File: src/rtl/sram_bist_sequencer.sv
// RTAP-side master for the nibble-serial SRAM BIST debug bus: serializes one
// read/write request into the wrapper command stream and collects read nibbles.
`ifndef BIST_OP_WIDTH
`define BIST_OP_WIDTH 3
`endif
`ifndef SRAM_WRAPPER_BUS_WIDTH
`define SRAM_WRAPPER_BUS_WIDTH 8
`endif

module sram_bist_sequencer #(
    parameter int RSP_DELAY = 0
) (
    input  logic                               clk,
    input  logic                               rst,
    input  logic                               req_valid,
    output logic                               req_ready,
    input  logic                               req_write,
    input  logic [7:0]                         req_sram_id,
    input  logic [7:0]                         req_bsel,
    input  logic [15:0]                        req_addr,
    input  logic [191:0]                       req_wdata,
    output logic                               rsp_valid,
    input  logic                               rsp_ready,
    output logic                               rsp_write,
    output logic [255:0]                       rsp_rdata,
    output logic [`BIST_OP_WIDTH-1:0]          rtap_srams_bist_command,
    output logic [`SRAM_WRAPPER_BUS_WIDTH-1:0] rtap_srams_bist_data,
    input  logic [`SRAM_WRAPPER_BUS_WIDTH-1:0] srams_rtap_data
);
    localparam int OPW = `BIST_OP_WIDTH;
    localparam int DW  = `SRAM_WRAPPER_BUS_WIDTH;

    localparam logic [OPW-1:0] OP_NOP        = OPW'(0);
    localparam logic [OPW-1:0] OP_SHIFT_ID   = OPW'(1);
    localparam logic [OPW-1:0] OP_SHIFT_BSEL = OPW'(2);
    localparam logic [OPW-1:0] OP_SHIFT_ADDR = OPW'(3);
    localparam logic [OPW-1:0] OP_READ       = OPW'(4);
    localparam logic [OPW-1:0] OP_SHIFT_DATA = OPW'(5);

    typedef enum logic [3:0] {
        S_IDLE, S_ID, S_BSEL, S_ADDR, S_OP, S_RGAP,
        S_RSHIFT, S_RDRAIN, S_WDATA, S_WGAP, S_RESP
    } state_t;

    state_t         state, state_n;
    logic [6:0]     cnt, cnt_n;
    logic           wr_q;
    logic [7:0]     id_q, bsel_q, id_src;
    logic [15:0]    addr_q;
    logic [191:0]   wdata_q;
    logic [255:0]   rdata_q;
    logic [OPW-1:0] cmd_q, cmd_n;
    logic [DW-1:0]  data_q;
    logic [3:0]     nib_n;
    logic [5:0]     wsel;
    logic           accept;
    logic [2:0]     shf_q;
    logic [3:0]     shf_all;
    logic           cap_en;
    logic           unused_ok;

    assign accept    = req_valid && (state == S_IDLE);
    assign req_ready = (state == S_IDLE);
    assign rsp_valid = (state == S_RESP);
    assign rsp_write = wr_q;
    assign rsp_rdata = rdata_q;
    assign rtap_srams_bist_command = cmd_q;
    assign rtap_srams_bist_data    = data_q;
    assign unused_ok = ^srams_rtap_data[DW-1:4];

    // First ID nibble goes out the cycle after acceptance, before id_q is loaded.
    assign id_src = accept ? req_sram_id : id_q;

    // Marks RSHIFT cycles; delayed copies line capture up with the return pipe.
    assign shf_all = {shf_q, (state == S_RSHIFT)};
    assign cap_en  = shf_all[RSP_DELAY];

    always_comb begin
        state_n = state;
        cnt_n   = cnt;
        unique case (state)
            S_IDLE:   if (req_valid) begin state_n = S_ID; cnt_n = 7'd0; end
            S_ID:     if (cnt == 7'd1) begin state_n = S_BSEL; cnt_n = 7'd0; end
                      else cnt_n = cnt + 7'd1;
            S_BSEL:   if (cnt == 7'd1) begin state_n = S_ADDR; cnt_n = 7'd0; end
                      else cnt_n = cnt + 7'd1;
            S_ADDR:   if (cnt == 7'd3) begin
                          state_n = wr_q ? S_WDATA : S_OP;
                          cnt_n   = 7'd0;
                      end else cnt_n = cnt + 7'd1;
            S_OP:     state_n = S_RGAP;
            S_RGAP:   begin state_n = S_RSHIFT; cnt_n = 7'd0; end
            S_RSHIFT: if (cnt == 7'd63) begin
                          state_n = (RSP_DELAY == 0) ? S_RESP : S_RDRAIN;
                          cnt_n   = 7'd1;
                      end else cnt_n = cnt + 7'd1;
            S_RDRAIN: if (cnt == 7'(RSP_DELAY)) begin state_n = S_RESP; cnt_n = 7'd0; end
                      else cnt_n = cnt + 7'd1;
            S_WDATA:  if (cnt == 7'd47) begin state_n = S_WGAP; cnt_n = 7'd0; end
                      else cnt_n = cnt + 7'd1;
            S_WGAP:   if (cnt == 7'd1) begin state_n = S_RESP; cnt_n = 7'd0; end
                      else cnt_n = cnt + 7'd1;
            S_RESP:   if (rsp_ready) begin state_n = S_IDLE; cnt_n = 7'd0; end
            default:  begin state_n = S_IDLE; cnt_n = 7'd0; end
        endcase
    end

    // Bus values are derived from the next state so the registered outputs
    // line up with the state the sequencer is entering.
    always_comb begin
        cmd_n = OP_NOP;
        nib_n = 4'h0;
        wsel  = 6'd47 - cnt_n[5:0];
        case (state_n)
            S_ID:     begin cmd_n = OP_SHIFT_ID;   nib_n = cnt_n[0] ? id_src[3:0] : id_src[7:4]; end
            S_BSEL:   begin cmd_n = OP_SHIFT_BSEL; nib_n = cnt_n[0] ? bsel_q[3:0] : bsel_q[7:4]; end
            S_ADDR:   begin cmd_n = OP_SHIFT_ADDR; nib_n = addr_q[{~cnt_n[1:0], 2'b00} +: 4]; end
            S_OP:     cmd_n = OP_READ;
            S_RSHIFT: cmd_n = OP_SHIFT_DATA;
            S_WDATA:  begin cmd_n = OP_SHIFT_DATA; nib_n = wdata_q[{wsel, 2'b00} +: 4]; end
            default:  ;
        endcase
    end

    always_ff @(posedge clk or posedge rst) begin
        if (rst) begin
            state   <= S_IDLE;
            cnt     <= 7'd0;
            cmd_q   <= OP_NOP;
            data_q  <= '0;
            wr_q    <= 1'b0;
            id_q    <= 8'h0;
            bsel_q  <= 8'h0;
            addr_q  <= 16'h0;
            wdata_q <= '0;
            rdata_q <= '0;
            shf_q   <= 3'b0;
        end else begin
            state  <= state_n;
            cnt    <= cnt_n;
            cmd_q  <= cmd_n;
            data_q <= DW'(nib_n);
            shf_q  <= shf_all[2:0];
            if (accept) begin
                wr_q    <= req_write;
                id_q    <= req_sram_id;
                bsel_q  <= req_bsel;
                addr_q  <= req_addr;
                wdata_q <= req_wdata;
                rdata_q <= '0;
            end else if (cap_en) begin
                rdata_q <= {rdata_q[251:0], srams_rtap_data[3:0]};
            end
        end
    end
endmodule

File: config.mk
export PLATFORM = asap7
export DESIGN_NAME = sram_bist_sequencer
export DESIGN_NICKNAME = d
export VERILOG_FILES = /design/src/rtl/sram_bist_sequencer.sv
export SDC_FILE = /design/constraint.sdc
export NUM_CORES = 1
export LEC_CHECK = 0
export BUFFER_PORTS_ARGS = -buffer_cell BUFx2_ASAP7_75t_R
export CORE_ASPECT_RATIO = 1.1
export CORE_UTILIZATION = 45
export CORNER = BC
export DETAILED_ROUTE_END_ITERATION = 7
export PLACE_DENSITY = 0.68
export SLEW_MARGIN = 40
export SYNTH_ARGS = -nofsm -noshare
export SYNTH_HDL_FRONTEND = slang
export SYNTH_SLANG_ARGS = --single-unit
File: constraint.sdc
# times in ps, capacitances in fF
create_clock -name clk -period 1225 [get_ports clk]
set_input_delay 183.75 -clock clk [delete_from_list [all_inputs] [get_ports clk]]
set_output_delay 183.75 -clock clk [all_outputs]
set_load 5 [all_outputs]
# Word level (Yosys, flattened, before mapping)
# Cells that the tools add are included.
[word_totals]
input_bits = 237
register_bits = 499
elab_cells = 72
[classes]
shift = 2
n_bitwise = 2
mux = 26
n_reduce_logical = 7
n_eq_ne = 22
add_sub_neg = 2
[ops]
columns = ["op", "n"]
rows = [
  ["256-bit two-way mux", 2],
  ["192-bit by 9-bit indexed part select with 4-bit output", 1],
  ["7-bit one-hot mux with 8 select lines", 1],
  ["7-bit two-way mux", 7],
  ["4-bit two-way mux", 12],
  ["4-bit one-hot mux with 11 select lines", 1],
  ["4-bit by 3-bit == test with 1-bit output, second input constant", 6],
  ["4-bit by 2-bit == test with 1-bit output, second input constant", 4],
  ["4-bit == test, second input constant", 4],
  ["4-bit one-hot mux with 4 select lines", 1],
  ["16-bit by 5-bit indexed part select with 4-bit output", 1],
  ["3-bit one-hot mux with 5 select lines", 1],
  ["7-bit by 6-bit == test with 1-bit output, second input constant", 2],
  ["4-bit by 1-bit == test with 1-bit output, second input constant", 2],
  ["8-bit two-way mux", 1],
  ["7-bit by 1-bit adder with 7-bit output, second input constant", 1],
  ["7-bit by 1-bit == test with 1-bit output, second input constant", 1],
  ["7-bit by 2-bit == test with 1-bit output, second input constant", 1],
  ["7-bit logical NOT", 1],
  ["6-bit subtractor, first input constant", 1],
  ["4-bit logical NOT", 1],
  ["3-bit AND reduction", 1],
  ["3-bit OR reduction", 1],
  ["2-bit by 1-bit inequality test with 1-bit output, second input constant", 1],
  ["6 further kinds", 6],
]

# Longest topological paths before layout
# Gate-level depths: netlist of run 1.
[depth]
word_depth = 6
mapped_depth = 15

# Least setup slack after synthesis of run 1
# No wires, ideal clock.
[synth_timing]
path_type = "input port to flip-flop"
startpoint = "input req_valid"
endpoint = "register data_q[3] (netlist: rtap_srams_bist_data[3])"
required_time_ps = 1219.8
path_slack_ps = 791.4
t_arrival_ps = 428.4
cell_stages = 11
path_buffers = 2
path_cell_list = "NAND2x1 > AND5x1 > NOR3x1 > NAND2x1 > BUFx2 > BUFx2 > AOI211x1 > OR3x1 > AO33x2 > OR5x1 > OA21x2"
[synth_via]
elab_chain_len = 5
word_cells_on_any_way = 17
cone_classes = "add/sub: 1; eq/ne: 4; shift: 2; mux: 8; bitwise: 1; reduce/logical: 1"
[synth_lines]
columns = ["item", "line_no", "text"]
rows = [
  ["from (decl)", "15", "input logic req_valid,"],
  ["7-bit two-way mux", "82", "S_IDLE: if (req_valid) begin state_n = S_ID; cnt_n = 7'd0; end"],
  ["7-bit one-hot mux with 8 select lines", "81", "unique case (state)"],
  ["6-bit subtractor or 2-bit NOT (tied branches)", "113, 117", ""],
  ["192-bit by 9-bit indexed part select with 4-bit output or 16-bit by 5-bit indexed part select with 4-bit output (tied branches)", "120, 117", ""],
  ["4-bit one-hot mux with 4 select lines *", "114", "case (state_n)"],
  ["net nib_n[3]", "54", "logic [3:0] nib_n;"],
  ["to (signal assigned)", "142", "data_q <= DW'(nib_n);"],
  ["to (decl)", "53", "logic [DW-1:0] data_q;"],
]
# Mark *: on every way through the listed nets, which the timed path passes. The rest lies on a longest branch. The select of a mux whose other input is x is not followed.
# A chain may end at the register's enable or synchronous reset.

# Worst setup path in the final report of run 1
[layout_timing]
startpoint = "register state[0]"
endpoint = "register data_q[1] (netlist: rtap_srams_bist_data[1])"
[layout_via]
elab_chain_len = 6
word_cells_on_any_way = 36
cone_classes = "add/sub: 1; eq/ne: 14; shift: 2; mux: 15; bitwise: 1; reduce/logical: 3"
[layout_lines]
columns = ["item", "line_no", "text"]
rows = [
  ["from (decl)", "45", "state_t state, state_n;"],
  ["from (signal assigned)", "139", "state <= state_n;"],
  ["4-bit == test (tied with other cells)", "81", ""],
  ["3-bit OR reduction (no source line)", "-", ""],
  ["7-bit one-hot mux with 8 select lines", "81", ""],
  ["6-bit subtractor or 2-bit NOT (tied branches)", "113, 117", ""],
  ["192-bit by 9-bit indexed part select with 4-bit output or 16-bit by 5-bit indexed part select with 4-bit output (tied branches)", "120, 117", ""],
  ["4-bit one-hot mux with 4 select lines *", "114", ""],
  ["net nib_n[1]", "54", ""],
]
# Mark *: on every way through the listed nets, which the timed path passes. The rest lies on a longest branch.

==> results of run 1 <==
## placed cells by master, fill, tap and decap left out, types with 4 or more instances in the layout
cell type | netlist | final
BUFx2 | 186 | 501
DFFASRHQNx1 | 499 | 499
TIEHIx1 | 1 | 499
NAND2x1 | 484 | 483
INVx1 | 290 | 289
OA211x2 | 275 | 275
OA21x2 | 224 | 224
AND3x1 | 105 | 105
AOI211x1 | 91 | 91
AO21x1 | 54 | 54
OR3x1 | 47 | 46
BUFx16f | 0 | 42
OAI21x1 | 19 | 19
NOR2x1 | 16 | 16
AND2x2 | 12 | 12
BUFx3 | 10 | 12
BUFx6f | 3 | 9
AND4x1 | 9 | 8
OR2x2 | 7 | 7
AO32x1 | 6 | 6
AO33x2 | 6 | 6
BUFx8 | 0 | 6
BUFx12 | 0 | 6
AOI21x1 | 5 | 5
INVx3 | 0 | 5
OR5x1 | 4 | 4
OR4x1 | 4 | 4
TIELOx1 | 1 | 4
## metrics by stage
| stage | area (um2) | worst slack [ps] | util (%) | total power, uW |
|---|---|---|---|---|
| 6_report | 432 | 660 | 54.4 | 924 |
| 5_1_grt | 432 | 656 | 54.4 | 950 |
| 4_1_cts | 427 | 645 | 53.8 | 930 |
| 3_5_place_dp | 416 | 573 | 52.4 | 479 |
| 3_3_place_gp | 414 | 570 | 52.2 | 479 |
| 2_1_floorplan | 382 | 80.8 | - | 476 |
## state kept, by name (all words and copies together) (netlist names), 3 cells and up
signal                   count
rsp_rdata                  256
wdata_q                    192
addr_q                      16
bsel_q                       8
id_q                         8
cnt                          7
rtap_srams_bist_data         4
state                        4
rtap_srams_bist_command      3
## area by class of cell
type	count	area, um2	area share, %
Tap cell	273	7.96	1.84
Tie cell	503	22.0	5.10
Sequential cell	499	189	43.8
Timing Repair Buffer	540	45.1	10.5
Multi-Input combinational cell	1385	143	33.2
Inverter	291	12.8	2.96
Clock buffer	38	10.1	2.35
Clock inverter	9	1.01	0.233
## worst max-delay path: stages, from the launching register on
cell and delay (ps):
DFFASRHQNx1 86, NAND2x1 34, OR3x1 65, NOR2x1 40, NOR3x2 62, BUFx3 44
BUFx16f 30, AND3x1 25, AOI211x1 10, OR3x1 25, AO33x2 34, OR5x1 40
AO21x1 19
## power by group through the flow
stage          combinational [uW]  sequential (uW)  clock (uW)
6_report                     48.7              420         456
5_1_grt                      52.2              419         478
2_1_floorplan                24.9              451           0
3_3_place_gp                 46.8              432           0
3_5_place_dp                 47.7              432           0
4_1_cts                      47.8              421         461
## kinds of logic (layout without fill, tap and decap cells)
family	after synthesis	count (layout)	share of synthesized area (%)
and+or+nand+nor	693	693	17.0
AOI/OAI and AO/OA	691	691	22.7
DFF	499	499	52.5
buffers and inverters	491	878	7.70
other	2	503	0.0243
xor gates and xnor gates	1	1	0.0445
## synth_stat cells
cell type,number
XOR2x2,1
OA211x2,275
NOR2x1,16
AO22x1,3
AOI211x1,91
TIEHIx1,1
AOI21x1,5
DFFASRHQNx1,499
NOR3x1,1
AO21x1,54
OR2x2,7
NAND2x1,484
AO211x2,1
OR4x1,4
OA21x2,224
INVx2,1
AND5x1,2
AOI221x1,3
AO31x2,1
AO32x1,6
AO33x2,6
BUFx2,186
OAI21x1,19
OA22x2,1
AND4x1,9
OR3x1,47
BUFx3,10
AO221x1,2
AND3x1,105
BUFx4f,1
NAND2x2,1
INVx1,290
BUFx6f,3
TIELOx1,1
AND2x2,12
OR5x1,4
NAND3x1,1
## metal layers
| metal | track usage, % | up-vias |
|---|---|---|
| M2 | 27.6 | 14752 |
| M5 | 1.70 | 6 |
| M3 | 21.3 | 1780 |
| M7 | 0 | - |
| M6 | 0 | 0 |
| M4 | 3.00 | 274 |
| M1 | - | 9190 |
## how the worst min path moves through the flow
stage / from / endpoint / slack, ps / cells past startpoint
2_1_floorplan: addr_q[12] / addr_q[12] / 46 / 2
3_3_place_gp: wdata_q[15] / wdata_q[15] / 47 / 2
3_5_place_dp: wdata_q[190] / wdata_q[190] / 47 / 2
4_1_cts: wdata_q[6] / wdata_q[6] / 48 / 2
5_1_grt: wdata_q[173] / wdata_q[173] / 49 / 2
6_report: rsp_rdata[157] / rsp_rdata[161] / 47 / 2
==> results.json, run 1 <==
{
  "status": "completed",
  "dieArea_um2": 918,
  "final_cells": 3538,
  "syn_avg_cell_area_um2": 0.152,
  "diodes": 0,
  "track_usage_pct": 10.9,
  "drtIter0Drc": 835,
  "grt_max_degree": 141,
  "first_pass_iters": 5,
  "synth_top_cell_area_share_pct": 52.5,
  "worstSetupStartpointType": "flip-flop",
  "final_nets": 3483,
  "gr-total-overflow": 0,
  "wire_per_inst_um": 2.43,
  "fin_crit_ps": 565,
  "endpoint": "rtap_srams_bist_data[1]",
  "combPwrFrac_pct": 5.3,
  "core_area_um2": 793,
  "power.leakage_uw": 0.259,
  "fp-row-count": 109,
  "setup_viol": 0,
  "vias": 26002,
  "die_w_um": 29.0,
  "gp_congestion": 0.569,
  "internal_power_uw": 672,
  "fillCellCount": 3965,
  "clockPowerShare_pct": 49.3,
  "crit_fanout": 43,
  "power_density_nw_per_um2": 2140,
  "timing.rr.end": "rtap_srams_bist_data[1]",
  "postCtsSetupBuffers": 0,
  "cts_hold_buf": 0,
  "dp_hpwl_um": 6020,
  "portBuffers": 498,
  "cp-end-kind": "flip-flop",
  "clock_latency_ps": 78,
  "clock-sinks": 499,
  "cts_root_buf": "BUFx8",
  "setup_tns_ps": 0,
  "hold_class": "flip-flop to flip-flop",
  "cp.required_ps": 1297,
  "cts_tree": "built",
  "swShare_pct": 27.2,
  "cp-startpoint": "state[0]",
  "drc": 0,
  "cts_resized": 0,
  "ys_ff_latch": 499,
  "path_class": "flip-flop to flip-flop",
  "fmax_mhz": 1770,
  "routed_wl_um": 8600,
  "vdd_drop_max_v": 0.00159,
  "area_growth_pct": 19.8,
  "drt-m2-wl_um": 3040,
  "yosys.area.top_type": "DFFASRHQNx1",
  "route.m4.wl_um": 1230,
  "synthCells": 2377,
  "synth_cell_type_count": 37,
  "p_sw_uw": 251,
  "wl_m3_um": 4090,
  "ant_nets": 0,
  "post-route-period-util_pct": 46.1,
  "worstMarginPinSlew_ps": 206,
  "p_seq_share_pct": 45.4,
  "drive_gt1_share_pct": 34.4,
  "synth_seq_area_share_pct": 52.5,
  "cap_violations": 0,
  "synth_area_leaders": "DFFASRHQNx1 53%, NAND2x1 12%, OA211x2 8.9%, OA21x2 6.3%, AOI211x1 4.4%",
  "slew-limit-headroom_pct": 35.7,
  "clk_pin_slew_ps": 22,
  "top_level_ports": 507,
  "drt-vias-per-instance": 7.35,
  "rr_startpoint": "state[0]",
  "hold_viol": 0,
  "ys_warn_count": 1,
  "grt_pass1_wl_um": 13000,
  "clockBufferDepth": 3,
  "rrSetupSlack_ps": 660,
  "fin_skew_ps": 10.0,
  "synth_area_um2": 360,
  "rsz0062_at_grt": "false",
  "grt_pass1_vias": 23063,
  "hold_ws_ps": 47.2,
  "start_util_pct": 45.4,
  "numCtsBuffers": 26,
  "arrival_ps": 637,
  "htree_num_levels": 1,
  "maxSlewViolCount": 0,
  "ff2ff_path_depth": 12,
  "chipHeight_um": 31.7,
  "dp.cells": 3476
}
No activity file was read; power rests on OpenSTA's default activity.
==> inputs of run 2 (changes only) <==
--- a/config.mk
+++ b/config.mk
@@ -10,7 +10,7 @@
 export CORE_UTILIZATION = 45
 export CORNER = BC
 export DETAILED_ROUTE_END_ITERATION = 7
-export PLACE_DENSITY = 0.68
+export PLACE_DENSITY = 0.7
 export SLEW_MARGIN = 40
 export SYNTH_ARGS = -nofsm -noshare
 export SYNTH_HDL_FRONTEND = slang
==> constraint.sdc (replaced) <==
# times in ps, capacitances in fF
create_clock -name clk -period 460 [get_ports clk]
set_input_delay 69 -clock clk [delete_from_list [all_inputs] [get_ports clk]]
set_output_delay 69 -clock clk [all_outputs]
set_load 5 [all_outputs]
==> run 2 against run 1 <==
Against the previous run:
- critical path depth did not move
- worst setup slack got worse by 630 ps
- utilization rose by 0.72 points
- global-route usage is essentially flat
- sequential cell count unchanged
- first-iteration DRC count shrank 7.5%
- sequential power rose to 2.7 times the previous value
- clock skew is 0.071 ps lower
- final cell count grew 2.5%
==> results.json, run 2 (same netlist as run 1, synthesis figures left out) <==
{
  "fin_skew_ps": 9.95,
  "cp-end-kind": "flip-flop",
  "routed_wl_um": 8600,
  "grt_pass1_vias": 23585,
  "setup_viol": 0,
  "maxSlewViolCount": 0,
  "worstSetupStartpointType": "flip-flop",
  "arrival_ps": 498,
  "use_m2_pct": 27.1,
  "clk_pin_slew_ps": 18,
  "cp_top_family": "simple AND/OR/NAND/NOR gates",
  "start_util_pct": 45.4,
  "dp_hpwl_um": 6070,
  "cts_tree": "built",
  "track_usage_pct": 10.9,
  "cts_resized": 0,
  "power.leakage_uw": 0.260,
  "cp_num_buf_inv": 2,
  "vdd_drop_max_v": 0.00471,
  "top_level_ports": 507,
  "rrSetupSlack_ps": 31,
  "fmax_mhz": 2330,
  "numCtsBuffers": 27,
  "drc": 0,
  "clock_latency_ps": 81,
  "crit_path_cell_trace": "OR4x1 > OR4x1 > AO32x1 > OAI21x1 > BUFx6f > BUFx3 > AND3x1 > AOI211x1 > OR3x1 > AO33x2 > OR5x1 > OA21x2",
  "hold_class": "input pin to flip-flop",
  "worstMarginPinSlew_ps": 206,
  "status": "completed",
  "final_common_cell": "BUFx2",
  "fillCellCount": 3961,
  "slowest_delay_ps": 53,
  "register_area_um2": 189,
  "crit_path_frequent_cell": "OR4x1",
  "gp_congestion": 0.579,
  "dieArea_um2": 918,
  "cp-startpoint": "cnt[2]",
  "drtIter0Drc": 772,
  "postPlaceCellArea_um2": 417,
  "combPwrFrac_pct": 5.6,
  "clockBufferDepth": 3,
  "vias": 26382,
  "rsz0062_at_grt": "false",
  "post-route-period-util_pct": 93.2,
  "critPathSlowestCell": "DFFASRHQNx1",
  "gr-usage-m3_pct": 21.3,
  "multi_input_area_um2": 143,
  "design_area_um2": 437,
  "drt-vias-per-instance": 7.27,
  "gr-total-overflow": 0,
  "m4_usage_pct": 3.45,
  "core_area_um2": 793,
  "p_seq_share_pct": 44.3,
  "diodes": 0,
  "ant_nets": 0,
  "slew-limit-headroom_pct": 35.5,
  "wire_per_inst_um": 2.37,
  "total_power_uw": 2530,
  "fin_crit_ps": 429,
  "area_growth_pct": 21.4,
  "endpoint": "rtap_srams_bist_data[3]",
  "crit_fanout": 80,
  "path_class": "flip-flop to flip-flop",
  "setup_tns_ps": 0,
  "swShare_pct": 27.9,
  "first_pass_iters": 4,
  "grt-busiest-layer": "M2",
  "path_depth": 12,
  "die_w_um": 29.0,
  "grt_pass1_wl_um": 13100,
  "portBuffers": 498,
  "clockPowerShare_pct": 50.1,
  "rr_startpoint": "cnt[2]",
  "cp.required_ps": 530,
  "timing.rr.end": "rtap_srams_bist_data[3]",
  "power_density_nw_per_um2": 5780,
  "fp-row-count": 109,
  "drive_gt1_share_pct": 36.1,
  "cts_root_buf": "BUFx8",
  "internal_power_uw": 1820,
  "chipHeight_um": 31.7,
  "htree_num_levels": 1,
  "final_nets": 3570,
  "largest_reg_flops": 256,
  "p_sw_uw": 706,
  "ff2ff_path_depth": 12,
  "clock-sinks": 499,
  "grt_max_degree": 134,
  "hold_viol": 0,
  "cap_violations": 0,
  "final_cell_mix": "575 x BUFx2, 499 x DFFASRHQNx1, 499 x TIEHIx1"
}
-- run 2: cell count changes in the layout (fill, tap and decap cells not counted), sizes merged --
cell     delta
INV         +3
BUF        +84
CKINVDC     +2
-- run 2: cell type report --
cell class              count  area share, %
flip-flops and latches    499           43.3
tie cells                 503           5.03
well taps                 273           1.82
inverters                 291           2.95
multi-input cells        1385           32.8
repair buffers            626           11.3
clock inverters            14          0.497
clock buffers              36           2.31
-- run 2: power groups by stage --
stage	logic, uW	registers [uW]	clock network [uW]
3_3_place_gp	125	1150	0
4_1_cts	138	1120	1280
5_1_grt	152	1120	1330
6_report	143	1120	1270
3_5_place_dp	126	1150	0
2_1_floorplan	66.1	1160	0
-- run 2: worst register-to-register path: cells and delay by family (launching register included) --
kind	cells	stage delay [ps]
AO/OA/AOI/OAI	5	109
buffers and inverters	2	111
flip-flops	1	52
AND/OR/NAND/NOR	5	152
-- run 2: worst min path at each step --
stage                     slack, ps           start  depth (start not counted)      endpoint
after global routing          0.002  req_wdata[175]                          2  wdata_q[175]
after detailed placement         47       bsel_q[5]                          2     bsel_q[5]
after floorplan                  46      addr_q[12]                          2    addr_q[12]
after CTS                     0.001   req_wdata[57]                          2   wdata_q[57]
final                             3  req_wdata[137]                          2  wdata_q[137]
after global placement           47    wdata_q[156]                          2  wdata_q[156]
-- run 2: layer usage --
| layer | part of all wire, % | wire, um |
|---|---|---|
| M2 | 34 | 2920 |
| M3 | 48 | 4090 |
| M4 | 16 | 1360 |
| M5 | 2.8 | 240 |
| M6 | 0 | 0 |
| M7 | 0 | 0 |
-- run 2: what timing repair did --
action,4_1_cts,5_1_grt
hold endpoints to repair,63,14
setup buffers,0,0
hold buffers,62,14
-- run 2: metrics by stage --
stage	hold slack (ps)	worst slack [ps]	instances	utilization, %
6_report	3.09	31.1	3627	55.2
5_1_grt	0.00179	18.6	3627	55.2
4_1_cts	0.00147	55.4	3604	54.7
3_5_place_dp	47.2	59.9	3492	52.5
3_3_place_gp	47.3	63.2	3492	52.5
2_1_floorplan	46.1	75.9	2878	-
==> inputs of run 3 (changes only) <==
--- a/config.mk
+++ b/config.mk
@@ -6,11 +6,13 @@
 export NUM_CORES = 1
 export LEC_CHECK = 0
 export BUFFER_PORTS_ARGS = -buffer_cell BUFx2_ASAP7_75t_R
+export CELL_PAD_IN_SITES_DETAIL_PLACEMENT = 0
+export CELL_PAD_IN_SITES_GLOBAL_PLACEMENT = 2
 export CORE_ASPECT_RATIO = 1.1
-export CORE_UTILIZATION = 45
+export CORE_UTILIZATION = 35
 export CORNER = BC
 export DETAILED_ROUTE_END_ITERATION = 7
-export PLACE_DENSITY = 0.7
+export PLACE_DENSITY_LB_ADDON = 0.1
 export SLEW_MARGIN = 40
 export SYNTH_ARGS = -nofsm -noshare
 export SYNTH_HDL_FRONTEND = slang
==> run 3 against run 2 <==
Against the previous run:
- final area increased by 2.3%
- clock skew decreased by 0.34 ps
- first-iteration DRC count decreased by 18%
- count of clock-buffer cells in the layout increased by 6
- critical path type unchanged
==> results.json, run 3 (same netlist as run 1, synthesis figures left out) <==
{
  "hold_ws_ps": 6.95,
  "clk_pin_slew_ps": 15,
  "path_class": "flip-flop to flip-flop",
  "worstMarginPinSlew_ps": 181,
  "start_util_pct": 35.3,
  "final_cells": 3777,
  "setup_viol": 0,
  "final_common_cell": "BUFx2",
  "cp-end-kind": "flip-flop",
  "gp_congestion": 0.564,
  "p_sw_uw": 703,
  "portBuffers": 498,
  "largest_reg_flops": 256,
  "fillCellCount": 5302,
  "wl_m3_um": 4570,
  "vias": 26777,
  "first_pass_iters": 6,
  "grt_pass1_wl_um": 14200,
  "clockPowerShare_pct": 50.2,
  "drt-m2-wl_um": 3850,
  "crit_fanout": 62,
  "top_level_ports": 507,
  "slew-limit-headroom_pct": 43.4,
  "fin_crit_ps": 420,
  "fp-row-count": 124,
  "clock-sinks": 499,
  "cp.required_ps": 532,
  "hold_class": "input pin to flip-flop",
  "vdd_drop_max_v": 0.00372,
  "drc": 0,
  "numCtsBuffers": 28,
  "power_density_nw_per_um2": 5770,
  "internal_power_uw": 1880,
  "cts_resized": 0,
  "fin_skew_ps": 9.61,
  "clock_latency_ps": 79,
  "grt_max_degree": 144,
  "diodes": 0,
  "fmax_mhz": 2380,
  "arrival_ps": 491,
  "ant_nets": 0,
  "wire_per_inst_um": 2.51,
  "worstSetupStartpointType": "flip-flop",
  "hold_viol": 0,
  "maxSlewViolCount": 0,
  "post-route-period-util_pct": 91.2,
  "status": "completed",
  "gr-total-overflow": 0,
  "combPwrFrac_pct": 6.4,
  "clockBufferDepth": 3,
  "cap_violations": 0,
  "dp_hpwl_um": 6570,
  "power.leakage_uw": 0.267,
  "area_growth_pct": 24.2,
  "p_seq_share_pct": 43.4,
  "route.m4.wl_um": 778,
  "die_w_um": 32.6,
  "cts_root_buf": "BUFx8",
  "drtIter0Drc": 630,
  "final_cell_mix": "689 x BUFx2, 499 x DFFASRHQNx1, 499 x TIEHIx1",
  "track_usage_pct": 9.51,
  "routed_wl_um": 9500,
  "htree_num_levels": 1,
  "dieArea_um2": 1160,
  "rsz0062_at_grt": "false",
  "total_power_uw": 2580,
  "drt-vias-per-instance": 7.09,
  "chipHeight_um": 35.6,
  "final_nets": 3682,
  "swShare_pct": 27.3,
  "setup_tns_ps": 0,
  "dp.cells": 3530,
  "core_area_um2": 1020,
  "cts_tree": "built",
  "grt_pass1_vias": 24291,
  "drive_gt1_share_pct": 38.2
}
run 3: cell count changes in the layout (fill, tap and decap cells not counted), moves of 2 or more:
cell,previous run,this run
BUFx12,7,5
BUFx16f,33,38
BUFx2,575,689
BUFx3,24,17
BUFx6f,19,22
BUFx8,4,8
INVx5,3,1
run 3: per-layer routing:
metal | up-vias | part of all wire, % | track usage, %
M1 | 9590 | - | -
M2 | 15437 | 41 | 23.3
M3 | 1444 | 48 | 19.2
M4 | 304 | 8.2 | 2.23
M5 | 2 | 3.1 | 1.77
M6 | 0 | 0 | 0
M7 | - | 0 | 0
run 3: path summary, 6_finish.rpt:
path / from / end / slack [ps] / cells past startpoint
worst min-delay path: req_wdata[62] / wdata_q[62] / 7 / 2
min in group asynchronous: rst / rsp_rdata[184] / 13 / 3
worst max-delay path: cnt[0] / rtap_srams_bist_data[2] / 40 / 11
worst min register to register: wdata_q[5] / wdata_q[5] / 48 / 2
max in group asynchronous: rst / rsp_rdata[56] / 294 / 5
worst max register to register: cnt[0] / rtap_srams_bist_data[2] / 40 / 11
run 3: metrics by stage:
step / setup WS, ps / util (%) / area (um2)
global placement: 54.7 / 40.9 / 418
floorplan: 75.9 / - / 382
CTS: 49.8 / 43.4 / 444
detailed placement: 52.4 / 41.0 / 419
finish: 40.4 / 43.8 / 447
global route: 29.1 / 43.8 / 447
run 3: what timing repair did:
item / 4_1_cts / 5_1_grt
setup buffers: 0 / 0
hold buffers: 174 / 14
hold endpoints to repair: 174 / 20
run 3: worst max-delay path: stages (launching register included):
cell and delay [ps]:
DFFASRHQNx1 65, OR4x1 43, OR4x1 36, AO32x1 32, OAI21x1 30, BUFx6f 34
AND3x1 26, AOI211x1 9, OR3x1 25, AO33x2 31, OR5x1 35, AO21x1 16
run 3: cell type report:
cell class / count / area (um2) / area share, %
tie: 503 / 22.0 / 4.92
multi-input combinational: 1385 / 143 / 32.1
inverter: 291 / 12.9 / 2.88
clock buffer: 42 / 11.1 / 2.49
clock inverter: 9 / 1.01 / 0.225
tap: 311 / 9.07 / 2.03
timing repair buffer: 737 / 58.6 / 13.1
sequential: 499 / 189 / 42.3
run 3: power groups by stage:
stage	Clock (uW)	Sequential [uW]	Combinational, uW
finish	1300	1120	166
global route	1370	1120	177
CTS	1330	1120	162
detailed placement	0	1150	129
global placement	0	1150	129
floorplan	0	1160	66.1
